==> config.mk <==
export PLATFORM = asap7
export DESIGN_NAME = uart_tx_buffered
export DESIGN_NICKNAME = d
export VERILOG_FILES = /design/src/rtl/uart_pkg.sv /design/src/rtl/byte_fifo.sv /design/src/rtl/uart_tx_buffered.sv
export SDC_FILE = /design/constraint.sdc
export NUM_CORES = 1
export LEC_CHECK = 0
export BUFFER_PORTS_ARGS = -buffer_cell BUFx2_ASAP7_75t_R
export CORE_ASPECT_RATIO = 0.7
export CORE_MARGIN = 2.5
export CORE_UTILIZATION = 57
export CORNER = TC
export CTS_BUF_LIST = BUFx2_ASAP7_75t_R
export DETAILED_ROUTE_END_ITERATION = 10
export GPL_ROUTABILITY_DRIVEN = 0
export PLACE_DENSITY = 0.88
export SLEW_MARGIN = 10
export SYNTH_ARGS = -nofsm -noshare
export SYNTH_HDL_FRONTEND = slang
export SYNTH_SLANG_ARGS = --single-unit
==> constraint.sdc <==
# times in ps, capacitances in fF
create_clock -name clk -period 360 [get_ports clk]
set_input_delay 18 -clock clk [delete_from_list [all_inputs] [get_ports clk]]
set_output_delay 18 -clock clk [all_outputs]
set_load 0.5 [all_outputs]
==> src/rtl/uart_pkg.sv <==
// uart_pkg: shared transmitter state encoding and bit-timing helpers
package uart_pkg;

    typedef enum logic [1:0] {IDLE, START, DATA, STOP} tx_state_e;

    // Clock cycles spent on each serial bit, truncated to an integer
    function automatic int cpb_calc(input int clk_hz, input int bit_rate);
        return clk_hz / bit_rate;
    endfunction

    // Bits needed to hold values 0..max_val, never less than one
    function automatic int width_for(input int max_val);
        return (max_val > 0) ? $clog2(max_val + 1) : 1;
    endfunction

endpackage

==> src/rtl/byte_fifo.sv <==
// byte_fifo: small circular buffer with occupancy count; pushes while full and pops while empty are ignored
module byte_fifo #(
    parameter int WIDTH = 8,
    parameter int DEPTH = 4
) (
    input  logic                     clk,
    input  logic                     resetn,
    input  logic                     push_i,
    input  logic                     pop_i,
    input  logic [WIDTH-1:0]         wr_data_i,
    output logic [WIDTH-1:0]         rd_data_o,
    output logic                     full_o,
    output logic                     empty_o,
    output logic [$clog2(DEPTH):0]   count_o
);

    localparam int AW = $clog2(DEPTH);

    logic [WIDTH-1:0] mem_q [DEPTH];
    logic [AW-1:0]    wr_ptr_q;
    logic [AW-1:0]    rd_ptr_q;
    logic [AW:0]      count_q;
    logic [AW:0]      count_d;
    logic             do_push;
    logic             do_pop;

    assign full_o    = count_q == (AW+1)'(DEPTH);
    assign empty_o   = count_q == '0;
    assign do_push   = push_i && !full_o;
    assign do_pop    = pop_i && !empty_o;
    assign count_d   = count_q + (AW+1)'(do_push) - (AW+1)'(do_pop);
    assign rd_data_o = mem_q[rd_ptr_q];
    assign count_o   = count_q;

    // Storage needs no reset: entries are only read once the count says they were written
    always_ff @(posedge clk) begin
        if (do_push) mem_q[wr_ptr_q] <= wr_data_i;
    end

    // Pointers wrap naturally because DEPTH is a power of two
    always_ff @(posedge clk or negedge resetn) begin
        if (!resetn) begin
            wr_ptr_q <= '0;
            rd_ptr_q <= '0;
            count_q  <= '0;
        end else begin
            wr_ptr_q <= wr_ptr_q + AW'(do_push);
            rd_ptr_q <= rd_ptr_q + AW'(do_pop);
            count_q  <= count_d;
        end
    end

endmodule

==> src/rtl/uart_tx_buffered.sv <==
// uart_tx_buffered: 8N1-style UART transmitter fed from a byte buffer, frames sent back-to-back
module uart_tx_buffered
    import uart_pkg::*;
#(
    parameter int CLK_HZ       = 50000000,
    parameter int BIT_RATE     = 9600,
    parameter int PAYLOAD_BITS = 8,
    parameter int STOP_BITS    = 1,
    parameter int FIFO_DEPTH   = 4
) (
    input  logic                          clk,
    input  logic                          resetn,
    input  logic [PAYLOAD_BITS-1:0]       tx_data,
    input  logic                          tx_valid,
    output logic                          tx_ready,
    output logic                          uart_txd,
    output logic                          tx_busy,
    output logic [$clog2(FIFO_DEPTH):0]   fifo_count
);

    localparam int CPB = cpb_calc(CLK_HZ, BIT_RATE);
    localparam int CW  = width_for(CPB - 1);
    localparam int BW  = width_for((PAYLOAD_BITS > STOP_BITS) ? PAYLOAD_BITS - 1 : STOP_BITS - 1);
    localparam logic [CW-1:0] CNT_LAST  = CW'(CPB - 1);
    localparam logic [BW-1:0] DATA_LAST = BW'(PAYLOAD_BITS - 1);
    localparam logic [BW-1:0] STOP_LAST = BW'(STOP_BITS - 1);

    tx_state_e               state_q;
    logic [CW-1:0]           cnt_q;
    logic [BW-1:0]           bit_q;
    logic [PAYLOAD_BITS-1:0] shift_q;
    logic                    txd_q;
    logic [PAYLOAD_BITS-1:0] head;
    logic                    fifo_full;
    logic                    fifo_empty;
    logic                    bit_done;
    logic                    pop;

    assign bit_done = cnt_q == CNT_LAST;
    // Pop when idle, or on the last cycle of the last stop bit so the next start bit follows without a gap
    assign pop      = !fifo_empty && (state_q == IDLE ||
                      (state_q == STOP && bit_done && bit_q == STOP_LAST));
    assign tx_ready = !fifo_full;
    assign tx_busy  = state_q != IDLE || !fifo_empty;
    assign uart_txd = txd_q;

    byte_fifo #(
        .WIDTH (PAYLOAD_BITS),
        .DEPTH (FIFO_DEPTH)
    ) u_fifo (
        .clk       (clk),
        .resetn    (resetn),
        .push_i    (tx_valid),
        .pop_i     (pop),
        .wr_data_i (tx_data),
        .rd_data_o (head),
        .full_o    (fifo_full),
        .empty_o   (fifo_empty),
        .count_o   (fifo_count)
    );

    // Frame sequencer; the line flop follows the state one cycle later, keeping every bit exactly CPB long
    always_ff @(posedge clk or negedge resetn) begin
        if (!resetn) begin
            state_q <= IDLE;
            cnt_q   <= '0;
            bit_q   <= '0;
            shift_q <= '0;
            txd_q   <= 1'b1;
        end else begin
            txd_q <= (state_q == START) ? 1'b0 : (state_q == DATA) ? shift_q[0] : 1'b1;
            case (state_q)
                IDLE: begin
                    if (pop) begin
                        shift_q <= head;
                        cnt_q   <= '0;
                        bit_q   <= '0;
                        state_q <= START;
                    end
                end
                START: begin
                    if (bit_done) begin
                        cnt_q   <= '0;
                        state_q <= DATA;
                    end else begin
                        cnt_q <= cnt_q + 1'b1;
                    end
                end
                DATA: begin
                    if (bit_done) begin
                        cnt_q   <= '0;
                        shift_q <= shift_q >> 1;
                        bit_q   <= (bit_q == DATA_LAST) ? '0 : bit_q + 1'b1;
                        if (bit_q == DATA_LAST) state_q <= STOP;
                    end else begin
                        cnt_q <= cnt_q + 1'b1;
                    end
                end
                STOP: begin
                    if (bit_done) begin
                        cnt_q <= '0;
                        if (bit_q == STOP_LAST) begin
                            bit_q <= '0;
                            if (pop) begin
                                shift_q <= head;
                                state_q <= START;
                            end else begin
                                state_q <= IDLE;
                            end
                        end else begin
                            bit_q <= bit_q + 1'b1;
                        end
                    end else begin
                        cnt_q <= cnt_q + 1'b1;
                    end
                end
                default: state_q <= IDLE;
            endcase
        end
    end

endmodule
==> impl_summary.md, run 1 <==
STA
The number of hold-slack violations in the final timing report is 0. The maximum clock rate is 2860 MHz. The final max-slew violation count is 0.

Setup slack closes at approximately 10 ps. The clock arrives with approximately 6.8 ps of skew. The relative slew slack is 0.542. The shortest period the worst path allows is between 300 and 400 ps. Setup repair after global routing left no endpoint under its margin. The share of the cycle needed by the critical path after routing is 0.971.

At the pin with the least slew margin, the transition time is between 100 and 150 ps. The number of setup violations in the final report is 0.

Detailed routing
In this run the remaining antenna-violating nets after routing total 0. The number of detailed-route iterations in the first pass is 4. The routed via count divided by cell count is 6.92. The number of violations reported at the end of detailed-routing iteration 0 is between 100 and 150. The routed via count is around 3,500. The per-cell routed wire length is 1.81 µm. The final wirelength is about 920 µm. The number of DRC violations after detailed routing is 0.

Floorplan
The floorplan step set the die height to about 13 µm. The total I/O pin count is 17. Measured along the x axis, the die boundary spans about 16 µm. The number of core rows is 28. The total die area is about 210 µm². For this configuration, the core starts out at a cell density of 0.592.

The core region is 83.7 µm².

Critical path
The worst register-to-register path begins at cnt_q[0]. The cell with the most instances on the worst path is XNOR2x2_ASAP7_75t_R. The largest individual stage delay along the critical path comes from the cell DFFASRHQNx1_ASAP7_75t_R.

Along the worst path, the maximum fanout reaches 12. Traced cell by cell, the critical path runs through OR3x1 > OR5x1 > OA31x2 > BUFx4f > OR2x2 > FAx1 > XNOR2x2 > XNOR2x2. The worst setup path is launched from a flop. By startpoint and endpoint, the worst setup path is classified as reg2reg. The arrival time of data at the critical path endpoint is approximately 400 ps.

The data required time of the worst path is 411 ps. The path depth of the worst reg2reg path is 8. The worst setup path startpoint is cnt_q[0].

The delay contributed by the slowest stage of the critical path is roughly 66 ps. In this run the critical register-to-register path is captured at u_fifo.count_o[2]. The slack of the worst reg-to-reg path is roughly 10 ps.

STA classifies the critical path endpoint as a flop.

GRT
In the global route stage, overall resource usage came out at 0.0539. The total global routing overflow is 0. The via count of the first global-routing pass came to slightly above 3,000. The largest net degree at the start of global routing is 34. The first-pass GRT wire length is around 1.5 mm.

Yosys
The post-synthesis average cell area is between 0.1 and 0.15 µm². After synthesis, the cell types taking the most area are DFFASRHQNx1_ASAP7_75t_R, DFFHQNx1_ASAP7_75t_R, AO21x1_ASAP7_75t_R. Synthesis produced approximately 360 cells.

The share of synthesized area in the top cell type comes to 0.260. The count of different cell masters after synthesis is 35. The number of storage elements in the synthesis netlist is 66. The number of warnings issued by yosys is 1. The most instantiated flip-flop cell in the synthesis netlist is DFFASRHQNx1_ASAP7_75t_R. For this run, the register share of the synthesized area comes to 0.449. After synthesis, the share of flip-flops with an asynchronous set or reset is 0.515.

The biggest area contributor in the post-synthesis netlist is DFFASRHQNx1_ASAP7_75t_R. The netlist area before placement is between 40 and 50 µm².

Layout
The total number of nets in the final design is ~460. The fill cell total of the finished layout is slightly above 400. Leaving out fill and tap cells, the most frequent cell in the layout is BUFx2_ASAP7_75t_R. The ratio of cells with drive above 1 in the final layout is 0.326.

In the layout the commonest cells are BUFx2_ASAP7_75t_R, INVx1_ASAP7_75t_R, AO21x1_ASAP7_75t_R. The total inserted antenna cells is 0. The utilization after layout is 0.685. The layout overhead on the synthesized area is 15.8%.

Clock tree
CTS built an H-tree with a depth of 3. At the later pin of the worst-skew pair, clock insertion delay measures approximately 67 ps. CTS saw 66 sinks. TritonCTS built the clock tree. The total clock buffers created by CTS is 9. The post-CTS setup repair buffer count is 0. After clock tree synthesis, the clock-pin slew on the worst setup and hold paths is about 32 ps. The buffer depth of the longest clock path is 2. The buffer type at the clock tree root is BUFx2_ASAP7_75t_R.

Pwr
The share of total power dissipated in the clock network is 0.157. Of the total power, registers draw 0.470. The worst IR drop on VDD is about 5.3 mV. The switching part of the total power is 0.338. Summed over all nets, the switching power comes to between 0.0002 and 0.00025 W. The internal power consumption is 0.000478 W. The post-route total power is about 0.00072 W. In this run the power density over the cells is 12,600 mW/mm². The analysis attributes to cell leakage a power of 46.6 nW. The combinational cell fraction of total power is 0.373.

Placed design
Prior to clock tree synthesis, the placed netlist has a worst setup slack of around 12 ps. After legalization and detailed placement, the total HPWL measured between 600 and 700 µm. Port buffering added 16 buffers.

Worst hold path
The worst hold path belongs to the class in2reg. The path with the worst hold slack has its endpoint at u_fifo.mem_q[0][3]. The worst hold path passes through 5 cells. The startpoint identified for the worst hold timing path is tx_data[3].

Outcome
The run finished with clean final reports.

Job
The number of max-cap violations is 0.
-- logic make-up after synthesis --
family          synth area share
simple gates               0.223
compound gates             0.221
buf+inv                   0.0698
fa+ha+maj                0.00412
xor+xnor                  0.0324
flops                      0.449
other cells             0.000883
-- cell type report --
type                    instances  area [µm²]  area share
clock buffers                  12       0.875      0.0153
flip-flops and latches         66        22.2       0.387
clock inverters                 4       0.262     0.00458
well taps                      56        1.63      0.0285
multi-input cells             230        23.9       0.417
inverters                      43        1.88      0.0328
repair buffers                 65        5.07      0.0885
tie cells                      34        1.49      0.0259
-- registers in the layout (all words and copies together) (netlist names) --
signal	count
u_fifo.count_o	3
shift_q	8
cnt_q	13
u_fifo.wr_ptr_q	2
u_fifo.mem_q	32
bit_q	3
uart_txd	1
u_fifo.rd_ptr_q	2
state_q	2
-- cell usage after synthesis, types with 9 or more instances --
cell	count
INVx1_ASAP7_75t_R	43
DFFASRHQNx1_ASAP7_75t_R	34
AND2x2_ASAP7_75t_R	10
DFFHQNx1_ASAP7_75t_R	32
OR3x1_ASAP7_75t_R	9
BUFx2_ASAP7_75t_R	16
AO21x1_ASAP7_75t_R	41
AND3x1_ASAP7_75t_R	9
OA21x2_ASAP7_75t_R	9
OA211x2_ASAP7_75t_R	19
NAND2x1_ASAP7_75t_R	28
NOR2x1_ASAP7_75t_R	37
-- how the worst max path moves through the flow --
| stage | depth (start not counted) | end |
|---|---|---|
| after floorplan | 9 | u_fifo.count_o[2] |
| after global placement | 8 | u_fifo.count_o[2] |
| after global routing | 8 | u_fifo.count_o[2] |
| after detailed placement | 8 | u_fifo.count_o[2] |
| final | 8 | u_fifo.count_o[2] |
| after CTS | 8 | u_fifo.count_o[2] |
-- routing by layer --
layer	up-vias	wire length, µm	GRT usage
M7	-	0	0
M4	23	143	0.0242
M6	0	0	0
M3	263	407	0.0920
M5	0	22	0.0165
M2	1879	349	0.132
M1	1366	-	-
-- power by group through the flow --
| stage | sequential (W) | clock, W | combinational, W |
|---|---|---|---|
| after floorplan | 0.000347 | 0 | 0.000222 |
| after global placement | 0.000346 | 0 | 0.000257 |
| after detailed placement | 0.000347 | 0 | 0.000262 |
| after CTS | 0.000340 | 0.000113 | 0.000268 |
| after global routing | 0.000343 | 0.000120 | 0.000283 |
| final | 0.000340 | 0.000113 | 0.000269 |
-- worst max-delay path, delay by kind of cell (launching register included) --
kind                       cells  cell delay (ps)
AOI/OAI and AO/OA              1               32
xor gates and xnor gates       2               69
adders and majority gates      1               23
buffers and inverters          1               27
DFF                            1               66
and+or+nand+nor                3              118
-- metrics by stage --
stage | cells | instance area, µm² | setup TNS (ps) | hold WS (ps)
finish | 510 | 57.3 | 0 | 5.93
CTS | 505 | 56.9 | 0 | 0.657
global route | 510 | 57.3 | 0 | 2.21
floorplan | 391 | 51.2 | -3.67 | -8.67
global placement | 466 | 54.1 | 0 | 46.8
detailed placement | 466 | 54.1 | 0 | 47.0
-- what timing repair did --
item                                   CTS  global route
hold buffers                            23             5
endpoints found under the hold margin   65             5
setup endpoints to repair                0             1
resized for setup                        0             1
Note: power is estimated with default switching activity, not from simulation.
==> inputs of run 2 (changes only) <==
--- a/config.mk
+++ b/config.mk
@@ -13,7 +13,7 @@
 export CTS_BUF_LIST = BUFx2_ASAP7_75t_R
 export DETAILED_ROUTE_END_ITERATION = 10
 export GPL_ROUTABILITY_DRIVEN = 0
-export PLACE_DENSITY = 0.88
+export PLACE_DENSITY = 0.83
 export SLEW_MARGIN = 10
 export SYNTH_ARGS = -nofsm -noshare
 export SYNTH_HDL_FRONTEND = slang
==> impl_summary.md, run 2 (same netlist as run 1, synthesis figures left out) <==
Outcome
Result of the run: completed (unchanged).

Job
The number of max-cap violations is 0 (unchanged).

Critical path
The family with the most delay on the worst path is simple AND/OR/NAND/NOR gates (unchanged). The delay contributed by the slowest stage of the critical path is 66 ps (about the same). The type of element launching the critical path is a flop (unchanged).

Series of cell instances along the critical path: OR3x1 > OR5x1 > OA31x2 > BUFx4f > OR2x2 > FAx1 > XNOR2x2 > XNOR2x2 (unchanged). The category of the most critical setup path is reg2reg (unchanged). The cell with the most instances on the worst path is XNOR2x2_ASAP7_75t_R (unchanged). The arrival time of data at the critical path endpoint is 400 ps (was 401 ps). The nature of the critical path endpoint is a flop (unchanged). The critical-path maximum fanout is 12 (unchanged). The standard cell with the maximum stage delay on the critical path was DFFASRHQNx1_ASAP7_75t_R (unchanged). The buffers plus inverters on the worst setup path is 1 (unchanged). The data required time of the worst path is 407 ps (was 411 ps).

Clock tree
The number of clock sinks is 66 (unchanged). The post-CTS setup repair buffer count is 0 (unchanged). The clock transition at the registers of the reported paths came to 35 ps (was 32 ps).

The clock latency of the later-clocked register in the worst-skew pair is 64 ps (was 67 ps). The count of H-tree levels built during CTS was 3 (unchanged). The buffer type at the clock tree root is BUFx2_ASAP7_75t_R (unchanged). The total clock buffers created by CTS came to 9 (unchanged). The clock tree from TritonCTS is done (unchanged). The buffer depth of the longest clock path was 2 (unchanged).

Detailed routing
The number of DRC violations after detailed routing came to 0 (unchanged). The per-cell routed wire length is 1.75 µm (was 1.81 µm). The number of detailed-route iterations in the first pass is 3 (was 4). The final wirelength came to 884 µm (was 922 µm). The routed via count is 3,481 (was 3,531). The routed via count divided by cell count is 6.88 (was 6.92).

The remaining antenna violation count is 0 (unchanged). The number of violations reported at the end of detailed-routing iteration 0 was 60 (was 127).

Layout
The largest register by flop count was u_fifo.mem_q (unchanged). The fill cell total of the finished layout is 406 (was 415). The total inserted antenna cells is 0 (unchanged).

The most common library cell in the layout ignoring fill and taps is BUFx2_ASAP7_75t_R (unchanged). The final design area excluding fillers came to 57.1 µm² (was 57.3 µm²). Largest registers: u_fifo.mem_q: 32 flops, cnt_q: 13 flops, shift_q: 8 flops (unchanged). The layout overhead on the synthesized area is 15.4% (was 15.8%). Most frequent cells in the layout: BUFx2_ASAP7_75t_R, INVx1_ASAP7_75t_R, AO21x1_ASAP7_75t_R (unchanged).

The ratio of cells with drive above 1 in the final layout is 0.320 (was 0.326). The total number of nets in the final design is 458 (was 461). The flip-flop count of the largest register after layout is 32 (unchanged).

Floorplan
The total I/O pin count was 17 (unchanged). The total die area was 207 µm² (unchanged). The placeable core region came to 83.7 µm² (unchanged). The initial core utilization was 0.592 (unchanged).

The die span in y is 12.8 µm (unchanged). The die span in x is 16.1 µm (unchanged). The number of core rows came to 28 (unchanged).

Pwr
The post-route total power was 0.000722 W (about the same). The worst IR drop on VDD is 6.90 mV (was 5.28 mV). The total power per unit cell area is 12,600 mW/mm² (about the same).

The leakage dissipation is 46.5 nW (was 46.6 nW).

GRT
The via count of the first global-routing pass is 2,990 (was 3,022). The all-layer global routing usage is 0.0526 (was 0.0539). The first-pass GRT wire length is 1.44 mm (was 1.45 mm).

The largest net degree at the start of global routing came to 34 (unchanged). The total global routing overflow is 0 (unchanged).

Placed design
The total placed instance area is 54.3 µm² (was 54.1 µm²). The detailed placement HPWL is 636 µm (was 650 µm). The count of input and output buffers came to 16 (unchanged).

STA
Unrepaired setup endpoints after global routing: false (unchanged). The number of setup violations in the final report came to 0 (unchanged). The relative slew slack is 0.543 (was 0.542). The setup clock skew after layout is 7.15 ps (was 6.79 ps). The slew at the pin closest to its max-slew limit was 146 ps (was 147 ps).

The number of hold-slack violations in the final timing report came to 0 (unchanged). The maximum clock rate came to 2840 MHz (was 2860 MHz). The final max-slew violation count is 0 (unchanged). The shortest period the worst path allows is 353 ps (was 350 ps).

The share of the cycle needed by the critical path after routing is 0.979 (was 0.971).

Worst hold path
The path category of the worst min-delay check is in2reg (unchanged).
==> run 2: cell count changes in the layout (fill, tap and decap cells not counted) <==
cell               before  now
INVx4_ASAP7_75t_R       0    1
BUFx3_ASAP7_75t_R      20   22
BUFx2_ASAP7_75t_R      56   51
INVx2_ASAP7_75t_R       2    0
==> run 2: path summary, 6_finish.rpt <==
kind	end	slack (ps)	startpoint	cells after the start
min reg2reg	shift_q[7]	55	shift_q[7]	1
max	u_fifo.count_o[2]	7	cnt_q[2]	8
max in group asynchronous	bit_q[1]	281	resetn	5
min	u_fifo.mem_q[3][4]	3	tx_data[4]	4
min in group asynchronous	uart_txd	7	resetn	5
max reg2reg	u_fifo.count_o[2]	7	cnt_q[2]	8
==> run 2: where the power goes <==
group	switching [W]	leakage, nW	total [W]	internal [W]
clock network	0.0000762	1.07	0.000113	0.0000366
logic	0.000125	32.4	0.000271	0.000146
registers	0.0000418	13.1	0.000338	0.000297
==> run 2: through the flow <==
stage                     TNS [ps]  utilization  std cells  setup WS, ps  hold WS [ps]
after floorplan              -3.67            -        391         -3.67         -8.67
after global placement           0        0.649        468          18.8          47.0
after detailed placement         0        0.649        468          14.0          46.6
after CTS                        0        0.680        504          4.16          1.08
after global routing             0        0.683        506       0.00397         0.797
final                            0        0.683        506          7.39          2.54
==> run 2: worst min-delay path, stage by stage <==
cell	delay, ps
BUFx2_ASAP7_75t_R	15
BUFx2_ASAP7_75t_R	18
AND4x1_ASAP7_75t_R	16
AO21x1_ASAP7_75t_R	17
==> run 2: area by class of cell <==
class	count	area, µm²	area share
clock buffer	12	0.875	0.0153
clock inverter	3	0.233	0.00408
inverter	43	1.88	0.0329
multi-input combinational	230	23.9	0.419
sequential	66	22.2	0.389
tap	56	1.63	0.0286
tie	34	1.49	0.0260
timing repair buffer	62	4.88	0.0855
==> run 2: repair_timing <==
action,CTS,global route
endpoints found under the hold margin,65,2
hold buffers,21,2
setup endpoints to repair,0,1
resized for setup,0,1
==> run 2: routing by layer <==
metal / vias to the layer above / GRT usage / wire length, µm
M2: 1902 / 0.131 / 358
M6: 0 / 0 / 0
M5: 0 / 0.0171 / 26
M1: 1360 / - / -
M7: - / 0 / 0
M4: 16 / 0.0193 / 108
M3: 203 / 0.0904 / 390
==> inputs of run 3 (changes only) <==
--- a/config.mk
+++ b/config.mk
@@ -8,12 +8,12 @@
 export BUFFER_PORTS_ARGS = -buffer_cell BUFx2_ASAP7_75t_R
 export CORE_ASPECT_RATIO = 0.7
 export CORE_MARGIN = 2.5
-export CORE_UTILIZATION = 57
+export CORE_UTILIZATION = 40
 export CORNER = TC
 export CTS_BUF_LIST = BUFx2_ASAP7_75t_R
 export DETAILED_ROUTE_END_ITERATION = 10
 export GPL_ROUTABILITY_DRIVEN = 0
-export PLACE_DENSITY = 0.83
+export PLACE_DENSITY = 0.63
 export SLEW_MARGIN = 10
 export SYNTH_ARGS = -nofsm -noshare
 export SYNTH_HDL_FRONTEND = slang
==> impl_summary.md, run 3 (same netlist as run 1, synthesis figures left out) <==
Outcome
Result of the run: completed (unchanged).

STA
The final max-slew violation count is 0 (unchanged). The number of setup violations in the final report is 0 (unchanged). Unrepaired setup endpoints after global routing: false (unchanged). The final-layout worst hold slack is 5.24 ps (was 2.54 ps). The maximum clock rate came to 2870 MHz (was 2840 MHz). The number of hold-slack violations in the final timing report is 0 (unchanged).

The slew at the pin closest to its max-slew limit is 149 ps (was 146 ps). The setup clock skew after layout was 5.70 ps (was 7.15 ps). The relative slew slack was 0.534 (was 0.543). The share of the cycle needed by the critical path after routing is 0.967 (was 0.979). The shortest period the worst path allows was 348 ps (was 353 ps).

Detailed routing
The per-cell routed wire length came to 1.77 µm (was 1.75 µm). The number of detailed-route iterations in the first pass is 2 (was 3). The routed via count is 3,453 (was 3,481). The routed via count divided by cell count is 6.60 (was 6.88). The number of violations reported at the end of detailed-routing iteration 0 is 137 (was 60). The final wirelength is 924 µm (was 884 µm).

The number of DRC violations after detailed routing was 0 (unchanged). The remaining antenna violation count is 0 (unchanged).

Pwr
The leakage dissipation came to 47.3 nW (was 46.5 nW). The post-route total power is 0.000718 W (was 0.000722 W). The worst IR drop on VDD was 3.00 mV (was 6.90 mV).

The total power per unit cell area is 12,400 mW/mm² (was 12,600 mW/mm²).

Floorplan
The initial core utilization is 0.420 (was 0.592). The placeable core region came to 118 µm² (was 83.7 µm²). The die span in x is 18.3 µm (was 16.1 µm). The total I/O pin count is 17 (unchanged). The die span in y is 14.3 µm (was 12.8 µm). The number of core rows is 33 (was 28). The total die area is 262 µm² (was 207 µm²).

Clock tree
The clock latency of the later-clocked register in the worst-skew pair is 64 ps (about the same). The buffer depth of the longest clock path came to 2 (unchanged). The clock transition at the registers of the reported paths is 33 ps (was 35 ps). The clock tree from TritonCTS is done (unchanged).

The buffer type at the clock tree root is BUFx2_ASAP7_75t_R (unchanged). The number of clock sinks is 66 (unchanged). The count of H-tree levels built during CTS is 3 (unchanged). The total clock buffers created by CTS was 9 (unchanged).

Critical path
The data required time of the worst path is 407 ps (about the same). The critical-path maximum fanout came to 12 (unchanged). The type of element launching the critical path is a flop (unchanged). The category of the most critical setup path is reg2reg (unchanged). The arrival time of data at the critical path endpoint is 395 ps (was 400 ps).

The nature of the critical path endpoint is a flop (unchanged).

Placed design
The detailed placement HPWL is 664 µm (was 636 µm). The count of input and output buffers is 16 (unchanged).

Layout
The total number of nets in the final design was 464 (was 458). Most frequent cells in the layout: BUFx2_ASAP7_75t_R, INVx1_ASAP7_75t_R, AO21x1_ASAP7_75t_R (unchanged). The largest register by flop count is u_fifo.mem_q (unchanged). The most common library cell in the layout ignoring fill and taps is BUFx2_ASAP7_75t_R (unchanged).

The flip-flop count of the largest register after layout is 32 (unchanged). Largest registers: u_fifo.mem_q: 32 flops, cnt_q: 13 flops, shift_q: 8 flops (unchanged). The fill cell total of the finished layout is 598 (was 406).

The layout overhead on the synthesized area is 17.0% (was 15.4%). The total inserted antenna cells is 0 (unchanged). The ratio of cells with drive above 1 in the final layout is 0.330 (was 0.320).

Job
The number of max-cap violations is 0 (unchanged).

GRT
The first-pass GRT wire length is 1.51 mm (was 1.44 mm). The total global routing overflow was 0 (unchanged). The all-layer global routing usage is 0.0435 (was 0.0526). The largest net degree at the start of global routing was 34 (unchanged). The via count of the first global-routing pass is 3,035 (was 2,990).

Worst hold path
The path category of the worst min-delay check is in2reg (unchanged).
[run 3: per-layer routing]
metal	wire, µm	track usage	vias to the layer above
M1	-	-	1372
M2	444	0.113	1915
M3	385	0.0711	147
M4	72	0.0162	19
M5	22	0.0134	0
M6	0	0	0
M7	0	0	-
[run 3: worst paths after layout]
check | start | endpoint | slack (ps) | depth (start not counted)
min reg2reg | shift_q[2] | shift_q[2] | 55 | 1
max reg2reg | cnt_q[1] | u_fifo.count_o[2] | 12 | 8
max in group asynchronous | resetn | u_fifo.rd_ptr_q[1] | 281 | 5
min | tx_data[3] | u_fifo.mem_q[0][3] | 5 | 5
min in group asynchronous | resetn | uart_txd | 7 | 5
max | cnt_q[1] | u_fifo.count_o[2] | 12 | 8
[run 3: worst max-delay path, cell delays in order, from the launching register on]
cell,delay [ps]
DFFASRHQNx1_ASAP7_75t_R,66
OR3x1_ASAP7_75t_R,39
OR5x1_ASAP7_75t_R,47
OA31x2_ASAP7_75t_R,31
BUFx6f_ASAP7_75t_R,24
OR2x2_ASAP7_75t_R,28
FAx1_ASAP7_75t_R,26
XNOR2x2_ASAP7_75t_R,41
XNOR2x2_ASAP7_75t_R,28
[run 3: layout make-up]
type / count / area, µm² / share of cell area
Clock inverter: 5 / 0.306 / 0.00529
Inverter: 43 / 1.88 / 0.0325
Clock buffer: 11 / 0.802 / 0.0138
Tap cell: 66 / 1.92 / 0.0332
Sequential cell: 66 / 22.2 / 0.384
Tie cell: 34 / 1.49 / 0.0257
Multi-Input combinational cell: 230 / 23.9 / 0.413
Timing Repair Buffer: 68 / 5.38 / 0.0929
[run 3: timing repair]
item | 4_1_cts | 5_1_grt
setup buffers | 0 | 1
hold endpoints to repair | 65 | 3
setup endpoints to repair | 0 | 1
hold buffers | 24 | 3
resized for setup | 0 | 2
[run 3: where the power goes]
group | internal, W | switching (W) | total (W)
logic | 0.000146 | 0.000125 | 0.000271
registers | 0.000297 | 0.0000409 | 0.000338
clock network | 0.0000342 | 0.0000750 | 0.000109
[run 3: through the flow]
step	cells	setup TNS (ps)	area, µm²	worst slack (ps)	util
detailed placement	479	0	54.7	12.2	0.464
floorplan	391	-3.67	51.2	-3.67	-
global placement	479	0	54.7	16.2	0.464
global route	523	0	57.9	4.42	0.491
CTS	519	0	57.5	4.38	0.488
finish	523	0	57.9	11.9	0.491
